==> src/rtl/instr_fetch_if.sv <==
// Fetch-unit bus: ROM request/response channel plus the decode-side instruction
// stream and the branch/stall/halt controls from later pipeline stages.
interface instr_fetch_if;
    logic        rom_req;
    logic [11:0] rom_addr;
    logic        rom_ack;
    logic [14:0] rom_data;
    logic        branch_valid;
    logic [11:0] branch_target;
    logic        stall;
    logic        halt;
    logic [14:0] instr;
    logic [11:0] pc;
    logic        instr_valid;
    logic        flush;

    modport master (
        output rom_req, rom_addr, instr, pc, instr_valid, flush,
        input  rom_ack, rom_data, branch_valid, branch_target, stall, halt
    );

    modport slave (
        input  rom_req, rom_addr, instr, pc, instr_valid, flush,
        output rom_ack, rom_data, branch_valid, branch_target, stall, halt
    );
endinterface

==> src/rtl/instr_fetch.sv <==
// Instruction fetch unit: one outstanding ROM request, two-entry prefetch buffer,
// branch redirect with stale-response drain, and a sticky halt.
module instr_fetch #(
    parameter logic [11:0] RESET_PC  = 12'o4000,
    parameter int unsigned BUF_DEPTH = 2
) (
    input  logic          clock,
    input  logic          rst,
    instr_fetch_if.master bus
);

    localparam logic [1:0] S_FETCH  = 2'd0;
    localparam logic [1:0] S_DRAIN  = 2'd1;
    localparam logic [1:0] S_HALTED = 2'd2;

    logic [1:0]  r_state;
    logic [14:0] r_buf_data [2];
    logic [11:0] r_buf_pc   [2];
    logic        r_head;
    logic [1:0]  r_count;
    logic        r_outstanding;
    logic [11:0] r_req_addr;
    logic [11:0] r_fetch_pc;

    logic        w_new_req;
    logic        w_req;
    logic [11:0] w_addr;
    logic        w_ack;
    logic        w_branch;
    logic        w_valid;
    logic        w_pop;
    logic        w_push;
    logic        w_tail;

    always_comb begin
        w_new_req = (r_state == S_FETCH) && !r_outstanding
                    && ({30'd0, r_count} < BUF_DEPTH);
        // A request stays asserted on its latched address until acked, even across a redirect.
        w_req     = !rst && (r_outstanding || w_new_req);
        w_addr    = r_outstanding ? r_req_addr : r_fetch_pc;
        w_ack     = w_req && bus.rom_ack;
        w_branch  = bus.branch_valid && !bus.halt && (r_state != S_HALTED);
        w_valid   = !rst && (r_count != 2'd0) && (r_state != S_HALTED);
        w_pop     = w_valid && !bus.stall;
        w_push    = w_ack && (r_state == S_FETCH) && !w_branch && !bus.halt;
        w_tail    = r_head ^ r_count[0];
    end

    assign bus.rom_req     = w_req;
    assign bus.rom_addr    = w_addr;
    assign bus.instr_valid = w_valid;
    assign bus.instr       = w_valid ? r_buf_data[r_head] : '0;
    assign bus.pc          = w_valid ? r_buf_pc[r_head] : '0;
    assign bus.flush       = !rst && w_branch;

    always_ff @(posedge clock) begin
        if (w_push) begin
            r_buf_data[w_tail] <= bus.rom_data;
            r_buf_pc[w_tail]   <= w_addr;
        end
    end

    always_ff @(posedge clock) begin
        if (rst) begin
            r_state       <= S_FETCH;
            r_head        <= 1'b0;
            r_count       <= 2'd0;
            r_outstanding <= 1'b0;
            r_req_addr    <= RESET_PC;
            r_fetch_pc    <= RESET_PC;
        end else begin
            r_outstanding <= w_req && !w_ack;
            if (w_req) begin
                r_req_addr <= w_addr;
            end

            if (w_branch) begin
                r_head     <= 1'b0;
                r_count    <= 2'd0;
                r_fetch_pc <= bus.branch_target;
            end else begin
                if (w_pop) begin
                    r_head <= ~r_head;
                end
                r_count <= r_count + {1'b0, w_push} - {1'b0, w_pop};
                if (w_push) begin
                    r_fetch_pc <= w_addr + 12'd1;
                end
            end

            // A branch whose ack lands in the same cycle has nothing left to drain.
            case (r_state)
                S_FETCH: begin
                    if (bus.halt) begin
                        r_state <= S_HALTED;
                    end else if (w_branch && w_req && !w_ack) begin
                        r_state <= S_DRAIN;
                    end
                end
                S_DRAIN: begin
                    if (bus.halt) begin
                        r_state <= S_HALTED;
                    end else if (w_ack) begin
                        r_state <= S_FETCH;
                    end
                end
                S_HALTED: r_state <= S_HALTED;
                default:  r_state <= S_FETCH;
            endcase
        end
    end

endmodule

==> src/flat_wrapper.sv <==
// flat-port wrapper written by rule: the top's interface ports become plain ports
module instr_fetch_flat 
#(
    parameter logic [11:0] RESET_PC  = 12'o4000,
    parameter int unsigned BUF_DEPTH = 2
)
  (clock, rst, bus_rom_req, bus_rom_addr, bus_instr, bus_pc, bus_instr_valid, bus_flush, bus_rom_ack, bus_rom_data, bus_branch_valid, bus_branch_target, bus_stall, bus_halt);
  instr_fetch_if bus_i ();
  input  logic clock;
  input  logic rst;
  output wire logic [$bits(bus_i.rom_req)-1:0] bus_rom_req;
  output wire logic [$bits(bus_i.rom_addr)-1:0] bus_rom_addr;
  output wire logic [$bits(bus_i.instr)-1:0] bus_instr;
  output wire logic [$bits(bus_i.pc)-1:0] bus_pc;
  output wire logic [$bits(bus_i.instr_valid)-1:0] bus_instr_valid;
  output wire logic [$bits(bus_i.flush)-1:0] bus_flush;
  input wire logic [$bits(bus_i.rom_ack)-1:0] bus_rom_ack;
  input wire logic [$bits(bus_i.rom_data)-1:0] bus_rom_data;
  input wire logic [$bits(bus_i.branch_valid)-1:0] bus_branch_valid;
  input wire logic [$bits(bus_i.branch_target)-1:0] bus_branch_target;
  input wire logic [$bits(bus_i.stall)-1:0] bus_stall;
  input wire logic [$bits(bus_i.halt)-1:0] bus_halt;
  assign bus_rom_req = bus_i.rom_req;
  assign bus_rom_addr = bus_i.rom_addr;
  assign bus_instr = bus_i.instr;
  assign bus_pc = bus_i.pc;
  assign bus_instr_valid = bus_i.instr_valid;
  assign bus_flush = bus_i.flush;
  assign bus_i.rom_ack = bus_rom_ack;
  assign bus_i.rom_data = bus_rom_data;
  assign bus_i.branch_valid = bus_branch_valid;
  assign bus_i.branch_target = bus_branch_target;
  assign bus_i.stall = bus_stall;
  assign bus_i.halt = bus_halt;
  instr_fetch #(.RESET_PC(RESET_PC), .BUF_DEPTH(BUF_DEPTH)) u_core (.clock(clock), .rst(rst), .bus(bus_i));
endmodule
==> config.mk <==
export PLATFORM = asap7
export DESIGN_NAME = instr_fetch_flat
export DESIGN_NICKNAME = d
export VERILOG_FILES = /design/src/rtl/instr_fetch_if.sv /design/src/rtl/instr_fetch.sv /design/src/flat_wrapper.sv
export SDC_FILE = /design/constraint.sdc
export NUM_CORES = 1
export LEC_CHECK = 0
export ABC_CLOCK_PERIOD_IN_PS = 450
export BUFFER_PORTS_ARGS = -buffer_cell BUFx2_ASAP7_75t_R
export CAP_MARGIN = 20
export CORE_MARGIN = 1
export CORE_UTILIZATION = 49
export CORNER = BC
export CTS_BUF_LIST = BUFx8_ASAP7_75t_R
export CTS_CLUSTER_DIAMETER = 15
export DETAILED_ROUTE_END_ITERATION = 6
export PLACE_DENSITY = 0.73
export SLEW_MARGIN = 15
export SYNTH_ARGS = -nofsm -noshare
export SYNTH_HDL_FRONTEND = slang
export SYNTH_SLANG_ARGS = --single-unit
==> constraint.sdc <==
# times in ps, capacitances in fF
create_clock -name clock -period 450 [get_ports clock]
set_input_delay 67.5 -clock clock [delete_from_list [all_inputs] [get_ports clock]]
set_output_delay 67.5 -clock clock [all_outputs]
set_load 0.5 [all_outputs]
---- Word-level counts from Yosys, hierarchy flattened ----
Memory sizes are Yosys's and may differ from the RTL's. A register that Yosys moved wholly into a read port is not among the register bits.
Cells that the tools add are included.
W data, S select, Z words.
operators by class
  add/subtract/negate cells ............... 3
  eq/ne operators ......................... 5
  multiplexer cells ....................... 16
  bitwise gates (word level) .............. 2
  reductions and logical operators ........ 28
  magnitude comparators ................... 1
operators by type and width
  operator                 count
  $mux W12                 4
  $logic_and A1 B1 Y1      16
  $mux W15                 1
  $add A12 B1 Y12 const B  1
  $mux W2                  4
  $logic_not A1 Y1         6
  $mux W1                  6
  $pmux W2 S3              1
  $reduce_bool A2 Y1       2
  $ne A3 B2 Y1 const B     1
  $ne A3 B3 Y1 const B     1
  $add A2 B1 Y2            1
  $eq A2 B1 Y1 const B     1
  $eq A2 B2 Y1 const B     1
  $logic_not A2 Y1         1
  $lt A2 B2 Y1 const B     1
  $ne A2 B2 Y1 const B     1
  $reduce_and A2 Y1        1
  $reduce_or A2 Y1         1
  $sub A2 B1 Y2            1
  $logic_or A1 B1 Y1       1
  $not A1 Y1               1
  $xor A1 B1 Y1            1
storage, ports and cells
  register bits after elaboration ......... 30
  output and inout bits ................... 42
  bits in writable memories ............... 54
  word-level logic and storage cells ...... 63
  memories ................................ 2
memories
  name               words  bits a word  rd ports  clocked after Yosys merged registers in  write ports  RTL line           RTL
  u_core.r_buf_data  2      15           1         1                                        1            instr_fetch.sv:17  logic [14:0] r_buf_data [2];
  u_core.r_buf_pc    2      12           1         1                                        1            instr_fetch.sv:18  logic [11:0] r_buf_pc [2];

---- Depth between registers and ports, before layout ----
Gate-level depths: netlist of run 1.
  depth after elaboration ................. 11
  depth in mapped cells ................... 9
  depth with buffers taken out ............ 6

---- Worst setup path after synthesis of run 1 ----
No wires, ideal clock.
  path type ............................... input port to output port
  from .................................... in rst
  to ...................................... out bus_instr[10]
  stages .................................. 5
  arrival ................................. 175.5 ps
  path buffers ............................ 3
  setup slack ............................. 207.0 ps
  cell sequence ........................... BUFx2 -> AOI221x1 -> BUFx2 -> BUFx2 -> OA211x2
on the way
  longest elaborated chain between the ends .. 4
RTL lines
  what                              RTL line            RTL
  from (decl)                       flat_wrapper.sv:10  input logic rst;
  $logic_not A1 Y1                  instr_fetch.sv:43   w_valid = !rst && (r_count != 2'd0) && (r_state != S_HALTED);
  $logic_and A1 B1 Y1 (2 in a row)  instr_fetch.sv:43
  named net bus_instr_valid         flat_wrapper.sv:15  output wire logic [$bits(bus_i.instr_valid)-1:0] bus_instr_valid;
  $mux W15                          instr_fetch.sv:52   assign bus.instr = w_valid ? r_buf_data[r_head] : '0;
  to (decl)                         flat_wrapper.sv:13  output wire logic [$bits(bus_i.instr)-1:0] bus_instr;
The timed path passes the listed nets, and every way through them passes these cells.

---- Worst setup path in the final report of run 1 ----
  from .................................... reg u_core.r_outstanding
  to ...................................... mem u_core.r_buf_pc[1][4]
on the way
  longest elaborated chain between the ends .. 11
  elaborated cells on any way between the ends .. 12
  those cells by class .................... mux: 3; reduce/logical: 9
RTL lines
  what                              RTL line           RTL
  from (decl)                       instr_fetch.sv:21  logic r_outstanding;
  from (signal assigned)            instr_fetch.sv:72  r_outstanding <= w_req && !w_ack;
  $logic_not A1 Y1                  instr_fetch.sv:36  w_new_req = (r_state == S_FETCH) && !r_outstanding
  $logic_and A1 B1 Y1               instr_fetch.sv:36
  $logic_and A1 B1 Y1               instr_fetch.sv:37  && ({30'd0, r_count} < BUF_DEPTH);
  $logic_or A1 B1 Y1                instr_fetch.sv:39  w_req = !rst && (r_outstanding || w_new_req);
  $logic_and A1 B1 Y1               instr_fetch.sv:39
  $logic_and A1 B1 Y1               instr_fetch.sv:41  w_ack = w_req && bus.rom_ack;
  $logic_and A1 B1 Y1 (3 in a row)  instr_fetch.sv:45  w_push = w_ack && (r_state == S_FETCH) && !w_branch && !bus.halt;
  $mux W1                           instr_fetch.sv:57  if (w_push) begin
  $mux W1 (not written as such)     instr_fetch.sv:59  r_buf_pc[w_tail] <= w_addr;
  to (decl)                         instr_fetch.sv:18
Parallel ways exist; a longest one is shown, timed or not.

==> run metrics, run 1 <==
number of DRC markers in iteration 0=103; Util after Layout=56.2%; crit path kind=reg -> reg; Max FO, Critical Path=53; Max Cap Viol=0; row count=41; Final WS setup=111 ps; Synth top area share=40.0%; TritonCTS clock tree=done; Mapped Cells=487; number of diodes=0; Peak VDD IR=5790 µV; Arrival @ worst endpoint=378 ps; post-synthesis area per instance=0.127 µm²; Fmax=2950 MHz; Seq/Total Area, Yosys=40.0%; final worst path period share=75.4%; Setup WS pre-CTS=108 ps; Final nets=574; Port Buffer Count=74; Clock Latency Late Sink=41 ps; vias in the first global route=3993; total negative slack=0 ps; post-synth top area cell=DFFHQNx1; synth warn=1; Worst Skew=2.48 ps; worst endpoint required time=489 ps; Num CTS Buffers=9; Critical Path Source Type=flop; Critical Path End Type=flop; post-route ant nets=0; relative slew slack=59.6%; Worst R2R End=u_core.r_buf_pc[1][4]$_DFFE_PP_; R2R Path Start=u_core.r_outstanding$_SDFF_PP0_; PostCTS Resize Cnt=0; worst min-delay path category=in -> reg; Critical Path Sink=u_core.r_buf_pc[1][4]$_DFFE_PP_; H-tree Lvls=3; share of cells above drive strength 1=33.9%; worst r2r path cells=6; IO Count=75; Die Width=13.2 µm; R2R Setup Slk=111 ps; final hold violation count=0; Clock Tree Buf Depth=2; Net Count, Synth=520; remaining global-route overflow=0; synth cell count leaders=85 x DFFHQNx1, 74 x NOR2x1, 60 x AO21x1, 49 x NAND2x1, 41 x INVx1; Worst-Margin Slew=129 ps; first-pass GRT wire length=1790 µm; Pre-Repair DR Iteration Count=2; setup bufs post-CTS=0; Root Driver=BUFx8; Synth Register Bits=85; hold_buf cts=0; Netlist cell types=32; CTS sink cnt=85; routability cong.=0.531; Starting Density=50.0%; crit path time final=339 ps; hold path depth=2; min-delay src=bus_rom_data[12]; top-count cell post-synth=DFFHQNx1; via-per-instance ratio=6.59; status=completed; Slew Viols, Final=0; Syn-to-layout area delta=12.2%; total track usage=7.84%; Async SR Flop Fraction=0%; Core Footprint=124 µm²; DRC viols=0; RSZ-0062 raised after global routing=no; via count=4138; Layout Cells excl Fill=628; CTS clk-pin slew, worst paths=13 ps; Synth area leaders=DFFHQNx1 40%, NOR2x1 10%, AO21x1 8.5%; die height=13.2 µm; dpl hpwl=754 µm; Placed Cells=612; die area=175 µm²; DRT Wirelength=1090 µm; pin count of the biggest net entering global routing=55; final-report setup violation count=0; Lkg Pwr=0.0437 µW; Critical Path Start=u_core.r_outstanding$_SDFF_PP0_; dominant synthesized flop cell=DFFHQNx1; Mapped Area=61.9 µm²; pwr dens=11500 mW/mm²; Wirelength per Cell=1.73 µm
-- worst min path at each step --
stage | to
floorplan | u_core.r_buf_data[1][11]$_DFFE_PP_
global placement | u_core.r_buf_data[1][11]$_DFFE_PP_
detailed placement | u_core.r_buf_data[1][11]$_DFFE_PP_
CTS | u_core.r_buf_data[0][12]$_DFFE_PP_
global route | u_core.r_buf_data[0][12]$_DFFE_PP_
finish | u_core.r_buf_data[0][12]$_DFFE_PP_
-- cells by family (layout without fill, tap and decap cells) --
group	after synthesis	count (layout)	synth area share, %
AND/OR/NAND/NOR	182	182	27.2
AO/OA/AOI/OAI	134	134	22.5
flip-flops	85	85	40.0
buffers and inverters	75	134	7.39
XOR/XNOR	11	11	2.87
-- placed cells by master, fill, tap and decap left out --
cell	synthesis	routed
DFFHQNx1	85	85
NOR2x1	74	74
BUFx2	24	74
AO21x1	60	60
NAND2x1	49	49
INVx1	41	41
OA211x2	30	30
AND2x2	26	26
OA21x2	18	18
AOI21x1	11	11
OR3x1	11	11
BUFx8	0	11
AND3x1	7	7
XNOR2x2	7	7
AO22x1	6	6
OR4x1	4	4
AND2x4	3	3
XOR2x2	3	3
OAI21x1	3	3
INVx3	1	2
OR2x2	2	2
AND5x2	2	2
NOR3x1	2	2
OAI22x1	2	2
INVx4	0	2
BUFx3	6	2
AOI221x1	1	1
AO32x1	1	1
AND3x4	1	1
XOR2x1	1	1
AO221x1	1	1
AOI211x1	1	1
AND4x1	1	1
INVx5	0	1
INVx2	0	1
-- final cells by class --
type	count	area [µm²]
inverter	42	1.87
multi-input combinational	327	32.6
tap	82	2.39
sequential	85	24.8
clock inverter	5	0.408
fill	668	54.2
clock buffer	11	1.92
timing repair buffer	76	5.57
-- through the flow --
stage	hold WS (ps)	power (µW)	instance area, µm²
floorplan	44.9	562	61.9
global placement	46.1	581	67.2
detailed placement	45.9	585	67.2
CTS	38.9	802	69.5
global route	38.5	822	69.5
finish	40.1	798	69.5
-- metal layers --
layer,wire [µm],up-vias,GRT usage (%),share of wire (%)
M6,0,0,0,0
M4,91,47,2.63,8.4
M1,-,1712,-,-
M2,445,2187,17.7,41
M7,0,-,0,0
M5,41,0,3.24,3.8
M3,510,192,15.0,47
-- worst max-delay path, cell delays in order (launching register included) --
cell and delay [ps]:
DFFHQNx1 76, INVx3 42, OR2x2 54, AND5x2 51, AND2x4 38, NOR2x1 17, AO21x1 19
-- state kept, by name, indices dropped and copies added (netlist names), named ones only --
name                  cells
u_core.r_buf_data        30
u_core.r_buf_pc          24
u_core.r_count            2
u_core.r_fetch_pc        12
u_core.r_head             1
u_core.r_outstanding      1
u_core.r_req_addr        12
u_core.r_state            2
-- power by group --
group | switching [µW] | internal (µW)
clock network | 107 | 117
logic | 70.9 | 96.2
registers | 40.3 | 368
total | 218 | 580
(Power assumes the default switching activity.)
==> inputs of run 2 (changes only) <==
--- a/config.mk
+++ b/config.mk
@@ -5,7 +5,7 @@
 export SDC_FILE = /design/constraint.sdc
 export NUM_CORES = 1
 export LEC_CHECK = 0
-export ABC_CLOCK_PERIOD_IN_PS = 450
+export ABC_CLOCK_PERIOD_IN_PS = 300
 export BUFFER_PORTS_ARGS = -buffer_cell BUFx2_ASAP7_75t_R
 export CAP_MARGIN = 20
 export CORE_MARGIN = 1
@@ -14,7 +14,7 @@
 export CTS_BUF_LIST = BUFx8_ASAP7_75t_R
 export CTS_CLUSTER_DIAMETER = 15
 export DETAILED_ROUTE_END_ITERATION = 6
-export PLACE_DENSITY = 0.73
+export PLACE_DENSITY = 0.76
 export SLEW_MARGIN = 15
 export SYNTH_ARGS = -nofsm -noshare
 export SYNTH_HDL_FRONTEND = slang
==> constraint.sdc (replaced) <==
# times in ps, capacitances in fF
create_clock -name clock -period 300 [get_ports clock]
set_input_delay 45 -clock clock [delete_from_list [all_inputs] [get_ports clock]]
set_output_delay 45 -clock clock [all_outputs]
set_load 0.5 [all_outputs]
==> run metrics, run 2 (synthesis gave the netlist of run 1 again) <==
status=completed; RSZ-0062 raised after global routing=no; Pre-Repair DR Iteration Count=4; Core Footprint=124 µm²; crit path kind=reg -> out; via count=4164; Starting Density=50.0%; die area=175 µm²; Slew Viols, Final=0; CTS sink cnt=85; Num CTS Buffers=9; Final nets=578; Worst Skew=2.50 ps; total negative slack=0 ps; row count=41; M3 WL=517 µm; Arrival @ worst endpoint=209 ps; CTS clk-pin slew, worst paths=13 ps; DRT Wirelength=1080 µm; Port Buffer Count=74; worst min-delay path category=in -> reg; vias in the first global route=4002; pwr dens=17100 mW/mm²; total track usage=7.63%; M4 routed WL=82 µm; Die Width=13.2 µm; fin area=69.8 µm²; share of cells above drive strength 1=33.9%; relative slew slack=58.6%; number of diodes=0; area post-placement=67.5 µm²; IO Count=75; DRC viols=0; final worst path period share=84.6%; hold_buf cts=0; H-tree Lvls=3; Lkg Pwr=0.0440 µW; TritonCTS clock tree=done; Clock Tree Buf Depth=2; Max FO, Critical Path=29; number of DRC markers in iteration 0=61; max reg flops=30; most frequent cells in the layout=85 x DFFHQNx1, 74 x NOR2x1, 74 x BUFx2; via-per-instance ratio=6.60; Seq. cell area=24.8 µm²; setup bufs post-CTS=0; die height=13.2 µm; final-report setup violation count=0; post-route ant nets=0; routability cong.=0.511; final hold violation count=0; crit path time final=254 ps; Syn-to-layout area delta=12.7%; first-pass GRT wire length=1770 µm; Wirelength per Cell=1.72 µm; wire length on M2=440 µm; Worst-Margin Slew=132 ps; dpl hpwl=746 µm; fill count=662; worst endpoint required time=255 ps; Multi-input gate area=32.6 µm²; worst r2r path cells=6; Root Driver=BUFx8; Peak VDD IR=8400 µV; pin count of the biggest net entering global routing=55; Max Cap Viol=0; Critical Path Source Type=flop; Clock Latency Late Sink=41 ps; Fmax=3940 MHz; Biggest register=u_core.r_buf_data; commonest non-fill, non-tap cell in the layout=DFFHQNx1; Regs by FF count=u_core.r_buf_data (30), u_core.r_buf_pc (24); PostCTS Resize Cnt=0; Critical Path End Type=primary output; hold path depth=2; remaining global-route overflow=0
-- run 2: changes by cell type in the layout (fill, tap and decap cells not counted) --
cell,change
BUFx3,+4
INVx3,-1
INVx5,-1
BUFx8,+1
INVx4,-2
INVx1,+2
-- run 2: critical path: stages, from the launching register on --
cell	delay (ps)
DFFHQNx1	45
INVx1	18
AOI221x1	18
BUFx3	28
OA211x2	37
BUFx2	14
-- run 2: layer usage --
metal  share of wire (%)  track usage, %
M4                   7.6            2.05
M6                     0               0
M3                    48            15.0
M7                     0               0
M2                    41            17.5
M5                   3.8            2.91
-- run 2: report_power, final --
part | leakage [µW] | switching (µW) | internal (µW)
logic | 0.0294 | 109 | 146
registers | 0.0127 | 58.8 | 552
clock network | 0.00189 | 142 | 183
total | 0.0440 | 310 | 880
-- run 2: area by class of cell --
cell class,count,area share [%]
tap,82,3.43
timing repair buffer,80,8.48
inverter,42,2.68
clock inverter,3,0.209
clock buffer,12,3.01
sequential,85,35.5
multi-input combinational,327,46.7
-- run 2: worst paths after layout --
kind / startpoint / end / slack, ps
worst min-delay path: bus_rom_data[6] / u_core.r_buf_data[1][6]$_DFFE_PP_ / 18
worst max register to register: u_core.r_count[1]$_SDFF_PP0_ / u_core.r_buf_pc[0][5]$_DFFE_PP_ / 51
worst max-delay path: u_core.r_state[1]$_SDFFE_PP0P_ / bus_pc[2] / 46
worst min register to register: u_core.r_buf_data[1][11]$_DFFE_PP_ / u_core.r_buf_data[1][11]$_DFFE_PP_ / 47
-- run 2: metrics by stage --
| step | utilization, % | setup WS [ps] | hold slack, ps | std cells | total power, µW |
|---|---|---|---|---|---|
| finish | 56.4 | 46.1 | 18.4 | 631 | 1190 |
| CTS | 56.4 | 48.9 | 17.8 | 631 | 1190 |
| global route | 56.4 | 41.4 | 17.4 | 631 | 1230 |
| global placement | 54.6 | 58.7 | 46.0 | 616 | 874 |
| floorplan | - | 78.9 | 44.9 | 487 | 843 |
| detailed placement | 54.6 | 55.4 | 46.3 | 616 | 878 |
==> inputs of run 3 (changes only) <==
--- a/config.mk
+++ b/config.mk
@@ -5,7 +5,7 @@
 export SDC_FILE = /design/constraint.sdc
 export NUM_CORES = 1
 export LEC_CHECK = 0
-export ABC_CLOCK_PERIOD_IN_PS = 300
+export ABC_CLOCK_PERIOD_IN_PS = 210
 export BUFFER_PORTS_ARGS = -buffer_cell BUFx2_ASAP7_75t_R
 export CAP_MARGIN = 20
 export CORE_MARGIN = 1
==> constraint.sdc (replaced) <==
# times in ps, capacitances in fF
create_clock -name clock -period 210 [get_ports clock]
set_input_delay 31.5 -clock clock [delete_from_list [all_inputs] [get_ports clock]]
set_output_delay 31.5 -clock clock [all_outputs]
set_load 0.5 [all_outputs]
==> run metrics, run 3 (synthesis gave the netlist of run 1 again) <==
Seq. cell area=24.8 µm²; Cell Chain, Critical Path=INVx2, AOI221x1, BUFx6f, BUFx6f, OA211x2, BUFx3; IO Count=75; PnR Total Power=1760 µW; Wirelength per Cell=1.80 µm; Slew Viols, Final=0; share of cells above drive strength 1=43.5%; relative slew slack=74.4%; Critical path buffers and inverters=4; Arrival @ worst endpoint=191 ps; first-pass GRT wire length=1980 µm; via-per-instance ratio=6.60; CTS sink cnt=85; CTS clk-pin slew, worst paths=14 ps; final worst path period share=106%; CP max-delay cell=DFFHQNx1; dpl hpwl=869 µm; fill count=648; via count=4696; Peak VDD IR=11900 µV; total track usage=8.56%; remaining global-route overflow=0; vias in the first global route=4308; number of DRC markers in iteration 0=58; Biggest register=u_core.r_buf_data; worst min-delay path category=in -> reg; post-route ant nets=0; die area=175 µm²; Fmax=4490 MHz; crit path time final=223 ps; Critical Path End Type=primary output; worst endpoint required time=179 ps; Syn-to-layout area delta=27.9%; Setup WS pre-CTS=1.71 ps; failing checks=negative setup slack; Regs by FF count=u_core.r_buf_data (30), u_core.r_buf_pc (24); most used cell, CP=BUFx6f; most frequent cells in the layout=84 x DFFHQNx1, 83 x BUFx3, 74 x NOR2x1; DRC viols=0; Root Driver=BUFx8; CP max stage delay=44 ps; Starting Density=50.0%; commonest non-fill, non-tap cell in the layout=DFFHQNx1; number of diodes=0; hold_buf cts=0; Pre-Repair DR Iteration Count=3; Critical Path Source Type=flop; Max FO, Critical Path=7; cell family with most CP delay=buffers and inverters; Max Cap Viol=0; Core Footprint=124 µm²; Clock Latency Late Sink=41 ps; final hold violation count=0; RSZ-0062 raised after global routing=yes; row count=41; Num CTS Buffers=9; Worst-Margin Slew=82.0 ps; final-report setup violation count=38; die height=13.2 µm; Port Buffer Count=74; pin count of the biggest net entering global routing=35; Multi-input gate area=33.3 µm²; crit path kind=reg -> out; pwr dens=22200 mW/mm²; Clock Tree Buf Depth=2; Lkg Pwr=0.0555 µW; Die Width=13.2 µm; TritonCTS clock tree=done; H-tree Lvls=3; Final WS setup=-12.7 ps; status=finished, violations left; max reg flops=30; DRT Wirelength=1280 µm; Worst Skew=2.68 ps; Final nets=659; routability cong.=0.513
[run 3: layout make-up]
cell class / instances / share of cell area, %
timing repair buffer: 161 / 18.7
tap: 82 / 3.02
clock buffer: 10 / 2.21
sequential: 85 / 31.3
multi-input combinational: 327 / 42.0
inverter: 42 / 2.39
clock inverter: 5 / 0.442
[run 3: worst paths after layout]
path                                             end                          startpoint  slack (ps)  cells after the start
setup / recovery                           bus_pc[3]      u_core.r_state[1]$_SDFFE_PP0P_         -13                      6
hold / removal    u_core.r_buf_data[0][10]$_DFFE_PP_                    bus_rom_data[10]           5                      2
setup reg to reg   u_core.r_fetch_pc[8]$_SDFFE_PP0P_     u_core.r_outstanding$_SDFF_PP0_          -5                      9
hold reg to reg   u_core.r_buf_data[1][11]$_DFFE_PP_  u_core.r_buf_data[1][11]$_DFFE_PP_          47                      2
[run 3: repair_timing]
action / CTS / global route
resized for setup: 39 / 22
cloned: 3 / 2
endpoints found under the hold margin: 0 / 0
pin swaps: 2 / 17
setup endpoints to repair: 33 / 44
setup buffers: 13 / 26
[run 3: report_power, final]
group | switching (µW) | internal, µW | total (µW)
clock network | 217 | 227 | 443
logic | 175 | 265 | 440
registers | 85.0 | 788 | 873
total | 477 | 1280 | 1760
[run 3: worst register-to-register path: stages (launching register included)]
cell	delay, ps
DFFHQNx2	50
BUFx3	19
BUFx6f	14
AND2x4	15
AOI21x1	19
AND5x2	31
BUFx3	16
NAND2x1	7
XNOR2x2	20
AO22x1	16
[run 3: metrics by stage]
| step | setup TNS (ps) | hold WS, ps | cell area [µm²] | instances | util, % |
|---|---|---|---|---|---|
| after floorplan | -5.23 | 35.1 | 62.0 | 487 | - |
| final | -339 | 5.04 | 79.2 | 712 | 64.0 |
| after global routing | -579 | 3.11 | 79.2 | 712 | 64.0 |
| after CTS | -278 | 4.10 | 76.0 | 685 | 61.4 |
| after detailed placement | 0 | 47.5 | 71.5 | 654 | 57.8 |
| after global placement | 0 | 46.7 | 71.5 | 654 | 57.8 |
[run 3: layer usage]
layer	vias up	GRT usage, %	wire, µm
M5	0	3.03	40
M1	1880	-	-
M7	-	0	0
M2	2505	20.0	505
M6	0	0	0
M4	56	1.87	100
M3	255	17.1	638
